`config.mk`:
```
export PLATFORM = ihp-sg13g2
export DESIGN_NAME = keypad_scan_debounce
export DESIGN_NICKNAME = d
export VERILOG_FILES = /design/src/rtl/keypad_scan_debounce.sv
export SDC_FILE = /design/constraint.sdc
export NUM_CORES = 1
export LEC_CHECK = 0
export ABC_AREA = 1
export BUFFER_PORTS_ARGS = -buffer_cell sg13g2_buf_1
export CORE_UTILIZATION = 63
export DETAILED_ROUTE_END_ITERATION = 16
export PLACE_DENSITY = 0.9
export RECOVER_POWER = 100
export SETUP_SLACK_MARGIN = 0.15
export SLEW_MARGIN = 25
export SYNTH_ARGS = -nofsm -noshare
export SYNTH_HDL_FRONTEND = slang
export SYNTH_SLANG_ARGS = --single-unit
```
`constraint.sdc`:
```
create_clock -name clk -period 3.2 [get_ports clk]
set_clock_uncertainty 0.2 [all_clocks]
set_input_delay 0.96 -clock clk [delete_from_list [all_inputs] [get_ports clk]]
set_output_delay 0.96 -clock clk [all_outputs]
set_load 0.01 [all_outputs]
```
`src/rtl/keypad_scan_debounce.sv`:
```
`default_nettype none
// ============================================================================
// keypad_scan_debounce : 4x4 matrix keypad scanner with press/release debounce,
// hex encoding and auto-addressed register-bank write generation.
// Revision: 1.0
// ============================================================================
module keypad_scan_debounce #(
  parameter logic [15:0] SCAN_DIV  = 16'd50_000,
  parameter logic [19:0] DB_CYCLES = 20'd500_000
) (
  input  logic       clk,
  input  logic       reset,
  input  logic [3:0] cols_n,
  input  logic       wr_addr_clr,
  output logic [3:0] rows_n,
  output logic [1:0] row_sel,
  output logic [3:0] key_code,
  output logic       key_valid,
  output logic       key_held,
  output logic       wr_en,
  output logic [1:0] wr_addr,
  output logic [7:0] wr_data
);

  typedef enum logic [1:0] {
    SCAN     = 2'd0,
    DEBOUNCE = 2'd1,
    PRESSED  = 2'd2,
    RELEASE  = 2'd3
  } state_t;

  localparam logic [15:0] DWELL_LAST = SCAN_DIV - 16'd1;
  localparam logic [19:0] DB_LAST    = DB_CYCLES - 20'd1;

  state_t      state, state_nx;
  logic [3:0]  sync1, sync2, cols;
  logic [3:0]  cap_cols, cap_nx;
  logic [15:0] dwell_cnt, dwell_nx;
  logic [19:0] db_cnt, db_nx;
  logic [1:0]  row_nx;
  logic [1:0]  low_col;
  logic        accept;

  assign cols     = ~sync2;
  assign rows_n   = ~(4'b0001 << row_sel);
  assign key_held = (state == PRESSED) || (state == RELEASE);
  assign wr_en    = key_valid;
  assign wr_data  = {4'b0000, key_code};

  // Lowest-index active column wins when several keys share the row.
  always_comb begin
    low_col = 2'd0;
    if (cap_cols[0])      low_col = 2'd0;
    else if (cap_cols[1]) low_col = 2'd1;
    else if (cap_cols[2]) low_col = 2'd2;
    else if (cap_cols[3]) low_col = 2'd3;
  end

  always_comb begin
    state_nx = state;
    row_nx   = row_sel;
    dwell_nx = dwell_cnt;
    db_nx    = db_cnt;
    cap_nx   = cap_cols;
    accept   = 1'b0;
    case (state)
      SCAN: begin
        if (dwell_cnt == DWELL_LAST) begin
          if (cols != 4'd0) begin
            state_nx = DEBOUNCE;
            cap_nx   = cols;
            db_nx    = 20'd0;
          end else begin
            row_nx   = row_sel + 2'd1;
            dwell_nx = 16'd0;
          end
        end else begin
          dwell_nx = dwell_cnt + 16'd1;
        end
      end
      DEBOUNCE: begin
        if (cols != cap_cols) begin
          state_nx = SCAN;
          row_nx   = row_sel + 2'd1;
          dwell_nx = 16'd0;
        end else if (db_cnt == DB_LAST) begin
          accept   = 1'b1;
          state_nx = PRESSED;
        end else begin
          db_nx = db_cnt + 20'd1;
        end
      end
      PRESSED: begin
        if (cols == 4'd0) begin
          state_nx = RELEASE;
          db_nx    = 20'd0;
        end
      end
      RELEASE: begin
        // Any activity here is release bounce: resume PRESSED without a new pulse.
        if (cols != 4'd0) begin
          state_nx = PRESSED;
        end else if (db_cnt == DB_LAST) begin
          state_nx = SCAN;
          row_nx   = row_sel + 2'd1;
          dwell_nx = 16'd0;
        end else begin
          db_nx = db_cnt + 20'd1;
        end
      end
      default: state_nx = SCAN;
    endcase
  end

  always_ff @(posedge clk) begin
    if (reset) begin
      sync1     <= 4'b1111;
      sync2     <= 4'b1111;
      state     <= SCAN;
      row_sel   <= 2'd0;
      dwell_cnt <= 16'd0;
      db_cnt    <= 20'd0;
      cap_cols  <= 4'd0;
      key_code  <= 4'd0;
      key_valid <= 1'b0;
      wr_addr   <= 2'd0;
    end else begin
      sync1     <= cols_n;
      sync2     <= sync1;
      state     <= state_nx;
      row_sel   <= row_nx;
      dwell_cnt <= dwell_nx;
      db_cnt    <= db_nx;
      cap_cols  <= cap_nx;
      key_valid <= accept;
      if (accept) key_code <= {row_sel, low_col};
      // Clear wins over increment; a coincident write still used the old address.
      if (wr_addr_clr)  wr_addr <= 2'd0;
      else if (wr_en)   wr_addr <= wr_addr + 2'd1;
    end
  end

endmodule
`default_nettype wire
```
==> results of run 1 <==
power groups by stage:
stage | clock (mW) | sequential, mW | combinational, mW
4_1_cts | 0.599 | 0.999 | 0.0309
6_report | 0.587 | 0.999 | 0.0319
5_1_grt | 0.631 | 0.998 | 0.0372
2_1_floorplan | 0 | 1.01 | 0.0251
3_5_place_dp | 0 | 1.01 | 0.0306
3_3_place_gp | 0 | 1.01 | 0.0296
routing by layer:
metal   track usage [%]  up-vias
Metal5                0        -
Metal4                0        3
Metal3            10.89       75
Metal2            21.58     1041
Metal1                -     1353
cell families (layout without fill, tap and decap cells):
kind of cell,count (synthesis),after routing,share of synthesized area (%)
other,2,63,0.2663
flip-flops,59,59,53.03
AO/OA/AOI/OAI,38,38,6.525
XOR/XNOR,7,7,1.864
buffers and inverters,64,104,7.157
AND/OR/NAND/NOR,196,196,31.16
cell type report:
cell class / count / area (sq um) / area share [%]
clock inverter: 5 / 27.22 / 0.4266
inverter: 51 / 286.7 / 4.494
sequential: 59 / 2890 / 45.31
tie: 63 / 457.2 / 7.167
multi-input combinational: 241 / 2101 / 32.94
clock buffer: 17 / 391.9 / 6.143
timing repair buffer: 31 / 225.0 / 3.527
registers in the layout (all words and copies together), names as in the netlist:
name       count
sync2          4
db_cnt        20
sync1          4
wr_addr        2
key_code       4
row_sel        2
key_valid      1
dwell_cnt     16
cap_cols       4
state          2
placed cells by master (no fill, tap or decap):
cell type / n
nand2b_2: 1
a21oi_1: 22
nor2_1: 64
and3_1: 1
nor2b_2: 1
nor2b_1: 7
nand2b_1: 11
inv_2: 5
nand2_2: 4
tielo: 4
nand4_1: 4
nor4_1: 5
buf_4: 1
nand3_1: 14
nand3b_1: 1
buf_1: 31
buf_8: 16
and2_1: 5
tiehi: 59
nor3_1: 34
dfrbpq_1: 59
o21ai_1: 14
nand2_1: 39
xnor2_1: 7
a221oi_1: 2
inv_1: 51
and4_1: 1
nor2_2: 4
worst max path at each step:
stage | from | to | slack [ns] | cells past startpoint
2_1_floorplan | reset | cap_cols[1] | 1.36 | 5
3_3_place_gp | reset | db_cnt[17] | 1.26 | 6
6_report | sync2[1] | db_cnt[19] | 0.78 | 12
3_5_place_dp | sync2[1] | dwell_cnt[13] | 1.22 | 12
5_1_grt | dwell_cnt[2] | db_cnt[17] | 0.52 | 15
4_1_cts | sync2[1] | dwell_cnt[13] | 1.16 | 12
per-stage QoR:
step	hold slack (ns)	area (sq um)	util [%]
6_report	0.06570	6379	75.91
5_1_grt	0.08130	6379	75.91
4_1_cts	0.06909	6436	76.58
3_5_place_dp	0.05960	6017	71.59
3_3_place_gp	0.05469	6017	71.59
2_1_floorplan	0.05261	5893	-
==> key figures, run 1 <==
Route
  – DR WL Metal3: 3222 um
  – Metal2 wire length: 4797 um
  – Via Count: 2472
  – DRT Pass-1 Iters: 4
  – # DRC: 0
  – Top layer in use: Metal5
  – Drt total wl: 8327 um
  – Via density: 5.293
  – Drt first-iter violations: 172
  – DR WL Metal4: 288 um
  – ANT nets after route: 0
  – Drt wl/cell: 17.83 um

Clock tree
  – Clock slew at reported path FFs: 0.03 ns
  – Number of buffers created by CTS: 17
  – TritonCTS clock tree: done
  – CTS Hold Buffers Added: 0
  – H-Tree Depth: 4
  – Clock sinks: 59
  – Max Buffers Root-to-Sink: 2
  – Clk Latency, worst-skew pair: 0.33 ns
  – Postcts setup bufs: 0
  – Root buf cell: buf_4
  – Post-cts sizing count: 0

Floorplan
  – # IOs: 30
  – Area of the core: 8404 sq um
  – Die Wd: 128.0 um
  – DIE HEIGHT: 128.0 um
  – Initial core utilization: 64.85%
  – Full die area: 16390 sq um
  – Std cell rows: 24
  – # Taps: 0

Power
  – Pwr Density: 253.5 nW/um^2
  – Total power: 1.617 mW
  – Clock share of power: 36.3%
  – P_int: 1.385 mW
  – Total net switching power: 0.2323 mW
  – Gate power share: 2.0%
  – Max VDD drop: 2143 uV
  – Reg power frac: 61.7%
  – Leak pwr: 155.1 nW
  – Switching Share: 14.36%

Synthesis
  – Post-synth top area cell: dfrbpq_1
  – Warnings from Yosys: 1
  – Post-synth top cells: dfrbpq_1, nor2_1, inv_1
  – Top post-synthesis cells by area: dfrbpq_1, nor2_1, nor3_1
  – Netlist Area Pre-Place: 5450 sq um
  – Number of synthesized register bits: 59
  – Cells after synthesis: 366
  – Unique masters post-synth: 28
  – Top_reg_cell synth: dfrbpq_1
  – Synth top area share: 53.03%
  – Most frequent cell after synthesis: dfrbpq_1
  – Sequential-to-total area share from yosys stat: 53.03%
  – Syn Area/Cell: 14.89 sq um

Timing
  – FMAX: 0.4127 GHz
  – Max-fanout violation count: 1
  – Max transition margin: 82.34%
  – Period utilization: 75.72%
  – Slew Viols, Final: 0
  – Final Hold Vio Count: 0
  – Unrepaired setup endpoints after global routing: false
  – Crit path time final: 2.423 ns
  – Setup_tns: 0 ns
  – Setup Viol. Count Final: 0
  – Final WS setup: 0.7771 ns
  – Worst-Margin Slew: 0.4429 ns

Setup path
  – Cell breakdown of the critical path: nand2_1 > nor3_1 > nand2b_2 > nand2_1 > nand3_1 > nor2_1 > nand4_1 > nor3_1 > nand2_1 > nor2_1 > nand3_1 > a21oi_1
  – CP dominant cell by count: nand2_1
  – Crit-path slowest cell: nor3_1
  – R2r setup slk: 0.78 ns
  – Critical path class: flop to flop
  – CP bufs+invs: 0
  – Worst Reg-to-Reg Cells: 12
  – FF-to-FF End: db_cnt[19]
  – Maximum fanout along the worst path: 8
  – CP arrival: 2.42 ns
  – CP endpoint kind: flop
  – Req. time, crit path: 3.20 ns
  – Worst r2r src: sync2[1]
  – CP Launch Type: flop
  – Critical Path Max Stage Delay: 0.28 ns
  – Largest delay share family, worst path: simple AND/OR/NAND/NOR gates

Worst hold path
  – Min-delay src: sync1[0]
  – Hold Path Class: flop to flop
  – Min-Delay Endpoint: sync2[0]
  – Worst Hold Depth: 1

GRT
  – First-pass GRT wire length: 14180 um
  – Tot GR Track Use: 7.794%
  – GRT overflow: 0
  – Initial antenna violation count: 0
  – Vias in the first global route: 2467
  – Largest net degree at the start of global routing: 17

Place
  – Routability-driven placement congestion ratio: 0.4720
  – Placed insts: 445
  – Post-DP HPWL: 6386 um
  – Pre-CTS WS: 1.220 ns
  – I/O Buffers: 25

Final layout
  – Filler instances: 375
  – Synthesis-to-layout area growth: 17.04%
  – Diode count: 0
  – Share of layout cells above drive strength 1: 6.852%
  – Fin cells: 467
  – Nets: 471

Status
  – Failing checks: max-fanout violations
  – Outcome: complete, but fails checks

Flow run
  – Max_cap viols: 0
Note: power is estimated with default switching activity, not from simulation.
==> run 2, diff against run 1 <==
--- a/config.mk
+++ b/config.mk
@@ -5,11 +5,11 @@
 export SDC_FILE = /design/constraint.sdc
 export NUM_CORES = 1
 export LEC_CHECK = 0
-export ABC_AREA = 1
+export ABC_AREA = 0
 export BUFFER_PORTS_ARGS = -buffer_cell sg13g2_buf_1
-export CORE_UTILIZATION = 63
+export CORE_UTILIZATION = 54
 export DETAILED_ROUTE_END_ITERATION = 16
-export PLACE_DENSITY = 0.9
+export PLACE_DENSITY = 0.81
 export RECOVER_POWER = 100
 export SETUP_SLACK_MARGIN = 0.15
 export SLEW_MARGIN = 25
==> constraint.sdc (replaced) <==
create_clock -name clk -period 2.1 [get_ports clk]
set_clock_uncertainty 0.2 [all_clocks]
set_input_delay 0.63 -clock clk [delete_from_list [all_inputs] [get_ports clk]]
set_output_delay 0.63 -clock clk [all_outputs]
set_load 0.01 [all_outputs]
==> key figures, run 2 <==
Timing
  – Unrepaired setup endpoints after global routing: true
  – Setup_tns: 0 ns (unchanged)
  – Crit path time final: 1.876 ns (-0.5471 ns)
  – Period utilization: 89.32% (+14 points)
  – Max-fanout violation count: 1 (unchanged)
  – Setup Viol. Count Final: 0 (unchanged)
  – Slew Viols, Final: 0 (unchanged)
  – Final Hold Vio Count: 0 (unchanged)
  – FMAX: 0.5331 GHz (+29%)
  – Worst-Margin Slew: 0.3264 ns (-0.1165 ns)
  – Max transition margin: 86.98% (+4.6 points)
  – Final WS setup: 0.2242 ns (-0.5529 ns)
  – Hold slack: 0.08210 ns (+0.01640 ns)

Synthesis
  – Top_reg_cell synth: dfrbpq_1
  – Top post-synthesis cells by area: dfrbpq_1, a21oi_1, nand4_1
  – Most frequent cell after synthesis: dfrbpq_1
  – Cells after synthesis: 373 (+1.9%)
  – Sequential-to-total area share from yosys stat: 48.35% (-4.7 points)
  – Unique masters post-synth: 35 (+25%)
  – Post-synth top area cell: dfrbpq_1
  – Post-synth top cells: dfrbpq_1, a21oi_1, nor2_1
  – Warnings from Yosys: 1 (unchanged)
  – Mux cell area share after synthesis: 1.821% (+1.8 points)
  – Syn Area/Cell: 16.03 sq um (+7.6%)
  – Synth top area share: 48.35% (-4.7 points)
  – Netlist Area Pre-Place: 5978 sq um (+9.7%)
  – Number of synthesized register bits: 59 (unchanged)
  – Largest family of logic cells by synthesized area: simple AND/OR/NAND/NOR gates
  – Complex-gate fraction of the synthesized area: 9.954% (+3.4 points)
  – Simple-Gate Fraction of Synth Area: 29.86% (-1.3 points)
  – Post-synthesis xor/xnor area fraction: 3.399% (+1.5 points)

Final layout
  – Share of layout cells above drive strength 1: 6.263% (-0.59 points)
  – Nets: 483 (+2.5%)
  – Synthesis-to-layout area growth: 16.15%
  – Reg with most FFs: db_cnt
  – Fin cells: 479 (+2.6%)
  – Most frequent cells in the layout: dfrbpq_1, tiehi, buf_1, a21oi_1, nor2_1
  – Final core occ: 65.02% (-11 points)
  – Reg area: 2890 sq um (unchanged)
  – Filler instances: 542 (+45%)
  – Multi-input gate area: 2684 sq um (+28%)
  – Diode count: 0 (unchanged)
  – Largest regs: db_cnt: 20 flops, dwell_cnt: 16 flops
  – Largest register FFs: 20 (unchanged)

Clock tree
  – TritonCTS clock tree: done
  – Root buf cell: buf_4
  – Clk Latency, worst-skew pair: 0.33 ns (about the same)
  – Max Buffers Root-to-Sink: 2 (unchanged)
  – CTS Hold Buffers Added: 0 (unchanged)
  – H-Tree Depth: 4 (unchanged)
  – Clock slew at reported path FFs: 0.03 ns (about the same)
  – Number of buffers created by CTS: 17 (unchanged)
  – Clock sinks: 59 (unchanged)

GRT
  – Largest net degree at the start of global routing: 17 (unchanged)
  – Tot GR Track Use: 6.913% (-0.88 points)
  – First-pass GRT wire length: 15480 um (+9.2%)
  – Initial antenna violation count: 0 (unchanged)
  – Vias in the first global route: 2575 (+4.4%)
  – GRT overflow: 0 (unchanged)

Status
  – Failing checks: max-fanout violations
  – Outcome: complete, but fails checks

Power
  – Max VDD drop: 2580 uV (+20%)
  – Total net switching power: 0.3650 mW (+57%)
  – P_int: 2.113 mW (+53%)
  – Switching Share: 14.73% (+0.37 points)
  – Reg power frac: 61.5% (-0.2 points)
  – Pwr Density: 356.8 nW/um^2 (+41%)
  – Leak pwr: 266.3 nW (+72%)
  – Gate power share: 2.2% (+0.2 points)
  – Clock share of power: 36.3% (about the same)

Place
  – Pre-CTS WS: 0.1533 ns (-1.067 ns)
  – I/O Buffers: 25 (unchanged)
  – Routability-driven placement congestion ratio: 0.4635 (-1.8%)
  – Post-DP HPWL: 7153 um (+12%)
  – Placed insts: 453 (+1.8%)

Floorplan
  – Die Wd: 140.2 um (+9.5%)
  – Area of the core: 10680 sq um (+27%)
  – Full die area: 19660 sq um (+20%)
  – Initial core utilization: 55.98% (-8.9 points)
  – # IOs: 30 (unchanged)
  – Std cell rows: 27 (+13%)
  – # Taps: 0 (unchanged)
  – DIE HEIGHT: 140.2 um (+9.5%)

Setup path
  – CP Launch Type: flop
  – CP endpoint kind: flop
  – Critical path class: flop to flop
  – Req. time, crit path: 2.11 ns (-1.09 ns)
  – Maximum fanout along the worst path: 8 (unchanged)
  – CP arrival: 1.89 ns (-0.53 ns)

Route
  – Via density: 5.676 (+7.2%)
  – Drt total wl: 9528 um (+14%)
  – DR WL Metal4: 310 um (+7.6%)
  – DR WL Metal3: 3784 um (+17%)
  – Via Count: 2719 (+10%)
  – Drt first-iter violations: 205 (+19%)
  – DRT Pass-1 Iters: 4 (unchanged)
  – ANT nets after route: 0 (unchanged)
  – Metal2 wire length: 5433 um (+13%)
  – # DRC: 0 (unchanged)
  – Drt wl/cell: 19.89 um (+12%)

Worst hold path
  – Hold Path Class: flop to flop

Flow run
  – Max_cap viols: 0 (unchanged)
## run 2: cell count changes in the layout (fill, tap and decap cells not counted), sizes merged, moves of 7 or more
cell	delta
a21oi	+13
and2	+8
buf	+19
inv	-30
nand2	-22
nand4	+19
nor2	-39
nor3	-24
or2	+13
or3	+13
or4	+7
## run 2: area by class of cell
class / instances / share of cell area, %
tie: 63 / 6.585
inverter: 21 / 1.646
timing repair buffer: 50 / 5.461
clock buffer: 17 / 5.644
clock inverter: 5 / 0.3920
multi-input combinational: 264 / 38.65
sequential: 59 / 41.63
## run 2: worst paths after layout
check / from / to / slack [ns] / cells after the start
setup / recovery: db_cnt[15] / dwell_cnt[0] / 0.22 / 8
setup reg to reg: db_cnt[15] / dwell_cnt[0] / 0.22 / 8
hold / removal: sync1[1] / sync2[1] / 0.08 / 1
hold reg to reg: sync1[1] / sync2[1] / 0.08 / 1
## run 2: logic make-up (layout without fill, tap and decap cells)
kind of cell | after synthesis | in the layout
XOR/XNOR | 14 | 14
AO/OA/AOI/OAI | 62 | 62
other | 2 | 63
buffers and inverters | 48 | 93
AND/OR/NAND/NOR | 182 | 182
multiplexers | 6 | 6
flip-flops | 59 | 59
## run 2: repair_timing
item | 4_1_cts | 5_1_grt
pin swaps | 1 | 3
setup buffers | 1 | 3
setup endpoints to repair | 2 | 14
cloned | 0 | 0
resized for setup | 0 | 3
## run 2: power by group through the flow
stage	clock, mW	sequential (mW)	combinational (mW)
finish	0.899	1.52	0.0545
CTS	0.919	1.52	0.0525
global placement	0	1.54	0.0505
global route	0.973	1.52	0.0626
floorplan	0	1.54	0.0454
detailed placement	0	1.54	0.0518
## run 2: metrics by stage
stage	power [mW]	area [sq um]
floorplan	1.582	6421
global placement	1.589	6497
detailed placement	1.590	6497
CTS	2.496	6924
global route	2.560	6944
finish	2.478	6944
## run 2: worst max-delay path, stage by stage, from the launching register on
cell,delay (ns)
dfrbpq_1,0.23
nand4_1,0.20
nor4_2,0.20
nand4_1,0.17
a221oi_1,0.20
buf_2,0.15
buf_1,0.18
xor2_1,0.15
and2_1,0.10
## run 2: routing by layer
metal | share of wire [%] | GRT usage [%] | vias up
Metal5 | 0 | 0 | -
Metal4 | 3.3 | 0 | 0
Metal3 | 40 | 9.622 | 62
Metal2 | 57 | 19.23 | 1172
Metal1 | - | - | 1485
==> run 3, diff against run 2 <==
--- a/config.mk
+++ b/config.mk
@@ -7,9 +7,9 @@
 export LEC_CHECK = 0
 export ABC_AREA = 0
 export BUFFER_PORTS_ARGS = -buffer_cell sg13g2_buf_1
-export CORE_UTILIZATION = 54
+export CORE_UTILIZATION = 50
 export DETAILED_ROUTE_END_ITERATION = 16
-export PLACE_DENSITY = 0.81
+export PLACE_DENSITY = 0.76
 export RECOVER_POWER = 100
 export SETUP_SLACK_MARGIN = 0.15
 export SLEW_MARGIN = 25
==> key figures, run 3 (same netlist as run 2, synthesis figures left out) <==
Clock tree
  – TritonCTS clock tree: done
  – Max Buffers Root-to-Sink: 2 (unchanged)
  – Number of buffers created by CTS: 17 (unchanged)
  – Root buf cell: buf_4
  – CTS Hold Buffers Added: 0 (unchanged)
  – Clock sinks: 59 (unchanged)
  – Clock slew at reported path FFs: 0.03 ns (about the same)
  – Clk Latency, worst-skew pair: 0.33 ns (about the same)
  – H-Tree Depth: 4 (unchanged)

Setup path
  – Req. time, crit path: 2.10 ns (about the same)
  – Worst r2r src: dwell_cnt[0]
  – Crit. Startpoint: dwell_cnt[0]
  – Critical path class: flop to flop
  – CP arrival: 1.89 ns (about the same)
  – Worst Reg-to-Reg Cells: 8 (unchanged)
  – CP endpoint kind: flop
  – CP Launch Type: flop
  – Maximum fanout along the worst path: 8 (unchanged)

Final layout
  – Largest regs: db_cnt: 20 flops, dwell_cnt: 16 flops
  – Final core occ: 60.45% (-4.6 points)
  – Share of layout cells above drive strength 1: 6.004% (-0.26 points)
  – Nets: 487 (+0.83%)
  – Largest register FFs: 20 (unchanged)
  – Most frequent cells in the layout: dfrbpq_1, tiehi, buf_1, a21oi_1, nor2_1
  – Synthesis-to-layout area growth: 16.60%
  – Reg with most FFs: db_cnt
  – Diode count: 0 (unchanged)

Floorplan
  – Area of the core: 11530 sq um (+8.0%)
  – DIE HEIGHT: 144.3 um (+2.9%)
  – # Taps: 0 (unchanged)
  – Initial core utilization: 51.84% (-4.1 points)
  – Die Wd: 144.3 um (+2.9%)
  – Full die area: 20840 sq um (+6.0%)
  – # IOs: 30 (unchanged)
  – Std cell rows: 28 (+3.7%)

GRT
  – Largest net degree at the start of global routing: 17 (unchanged)
  – First-pass GRT wire length: 16450 um (+6.3%)
  – Vias in the first global route: 2773 (+7.7%)
  – Initial antenna violation count: 0 (unchanged)
  – Tot GR Track Use: 6.747% (-0.17 points)
  – GRT overflow: 0 (unchanged)

Timing
  – Final Hold Vio Count: 0 (unchanged)
  – Crit path time final: 1.895 ns (+0.01887 ns)
  – Unrepaired setup endpoints after global routing: true
  – Setup_tns: 0 ns (unchanged)
  – Worst-Margin Slew: 0.4320 ns (+0.1056 ns)
  – Period utilization: 90.22% (+0.90 points)
  – FMAX: 0.5278 GHz (-1.0%)
  – Max-fanout violation count: 1 (unchanged)
  – Max transition margin: 82.77% (-4.2 points)
  – Slew Viols, Final: 0 (unchanged)
  – Setup Viol. Count Final: 0 (unchanged)

Status
  – Outcome: complete, but fails checks
  – Failing checks: max-fanout violations

Place
  – I/O Buffers: 25 (unchanged)
  – Routability-driven placement congestion ratio: 0.4924 (+6.2%)
  – Post-DP HPWL: 7530 um (+5.3%)

Power
  – Leak pwr: 317.3 nW (+19%)
  – Total power: 2.493 mW (+0.60%)
  – Max VDD drop: 4633 uV (+80%)
  – Pwr Density: 357.6 nW/um^2 (+0.21%)

Route
  – Drt total wl: 9883 um (+3.7%)
  – Via Count: 2764 (+1.7%)
  – # DRC: 0 (unchanged)
  – Drt wl/cell: 20.46 um (+2.9%)
  – ANT nets after route: 0 (unchanged)
  – Drt first-iter violations: 147 (-28%)
  – DRT Pass-1 Iters: 4 (unchanged)
  – Via density: 5.723 (+0.81%)

Worst hold path
  – Hold Path Class: flop to flop
  – Min-delay src: sync1[1]
  – Worst Hold Depth: 1 (unchanged)

Flow run
  – Max_cap viols: 0 (unchanged)
==> run 3: changes by cell type in the layout (fill, tap and decap cells not counted), sizes merged <==
cell | previous run | this run
buf | 67 | 71
==> run 3: power by group <==
part	internal (mW)	total, mW	switching [mW]
Sequential	1.52	1.52	0.00658
Combinational	0.0165	0.0566	0.0401
Clock	0.580	0.911	0.331
==> run 3: final cells by class <==
class | count | area (sq um)
fill | 601 | 4561
sequential | 59 | 2890
timing repair buffer | 54 | 408.2
inverter | 21 | 114.3
multi-input combinational | 264 | 2682
clock inverter | 5 | 27.22
tie | 63 | 457.2
clock buffer | 17 | 391.9
==> run 3: worst paths after layout <==
check,end,slack [ns]
worst max-delay path,db_cnt[5],0.21
worst min-delay path,sync2[1],0.08
worst max register to register,db_cnt[5],0.21
worst min register to register,sync2[1],0.08
==> run 3: critical path: stages, from the launching register on <==
cell and delay, ns:
dfrbpq_1 0.24, and4_1 0.20, nand4_1 0.12, buf_4 0.12, nor4_1 0.22, o21ai_1 0.30
buf_1 0.15, or3_1 0.14, a21oi_1 0.08
==> run 3: repair_timing <==
item,4_1_cts,5_1_grt
gates resized for setup,0,1
endpoints found under the setup margin,11,25
endpoints found under the hold margin,0,0
setup buffers,2,4
pin swaps,2,3
==> run 3: layer usage <==
layer / wire length, um / part of all wire (%) / up-vias / GRT usage, %
Metal1: - / - / 1493 / -
Metal2: 5710 / 58 / 1219 / 18.34
Metal3: 3869 / 39 / 52 / 9.588
Metal4: 304 / 3.1 / 0 / 0.1972
Metal5: 0 / 0 / - / 0
==> run 3: per-stage QoR <==
step	std cells	hold slack [ns]	setup WS (ns)	area, sq um
final	483	0.08345	0.2053	6971
after global routing	483	0.09765	0.08067	6971
after CTS	479	0.08464	0.1803	6938
after detailed placement	455	0.07374	0.03935	6505
after global placement	455	0.06924	0.1321	6505
after floorplan	434	0.06648	0.3692	6421
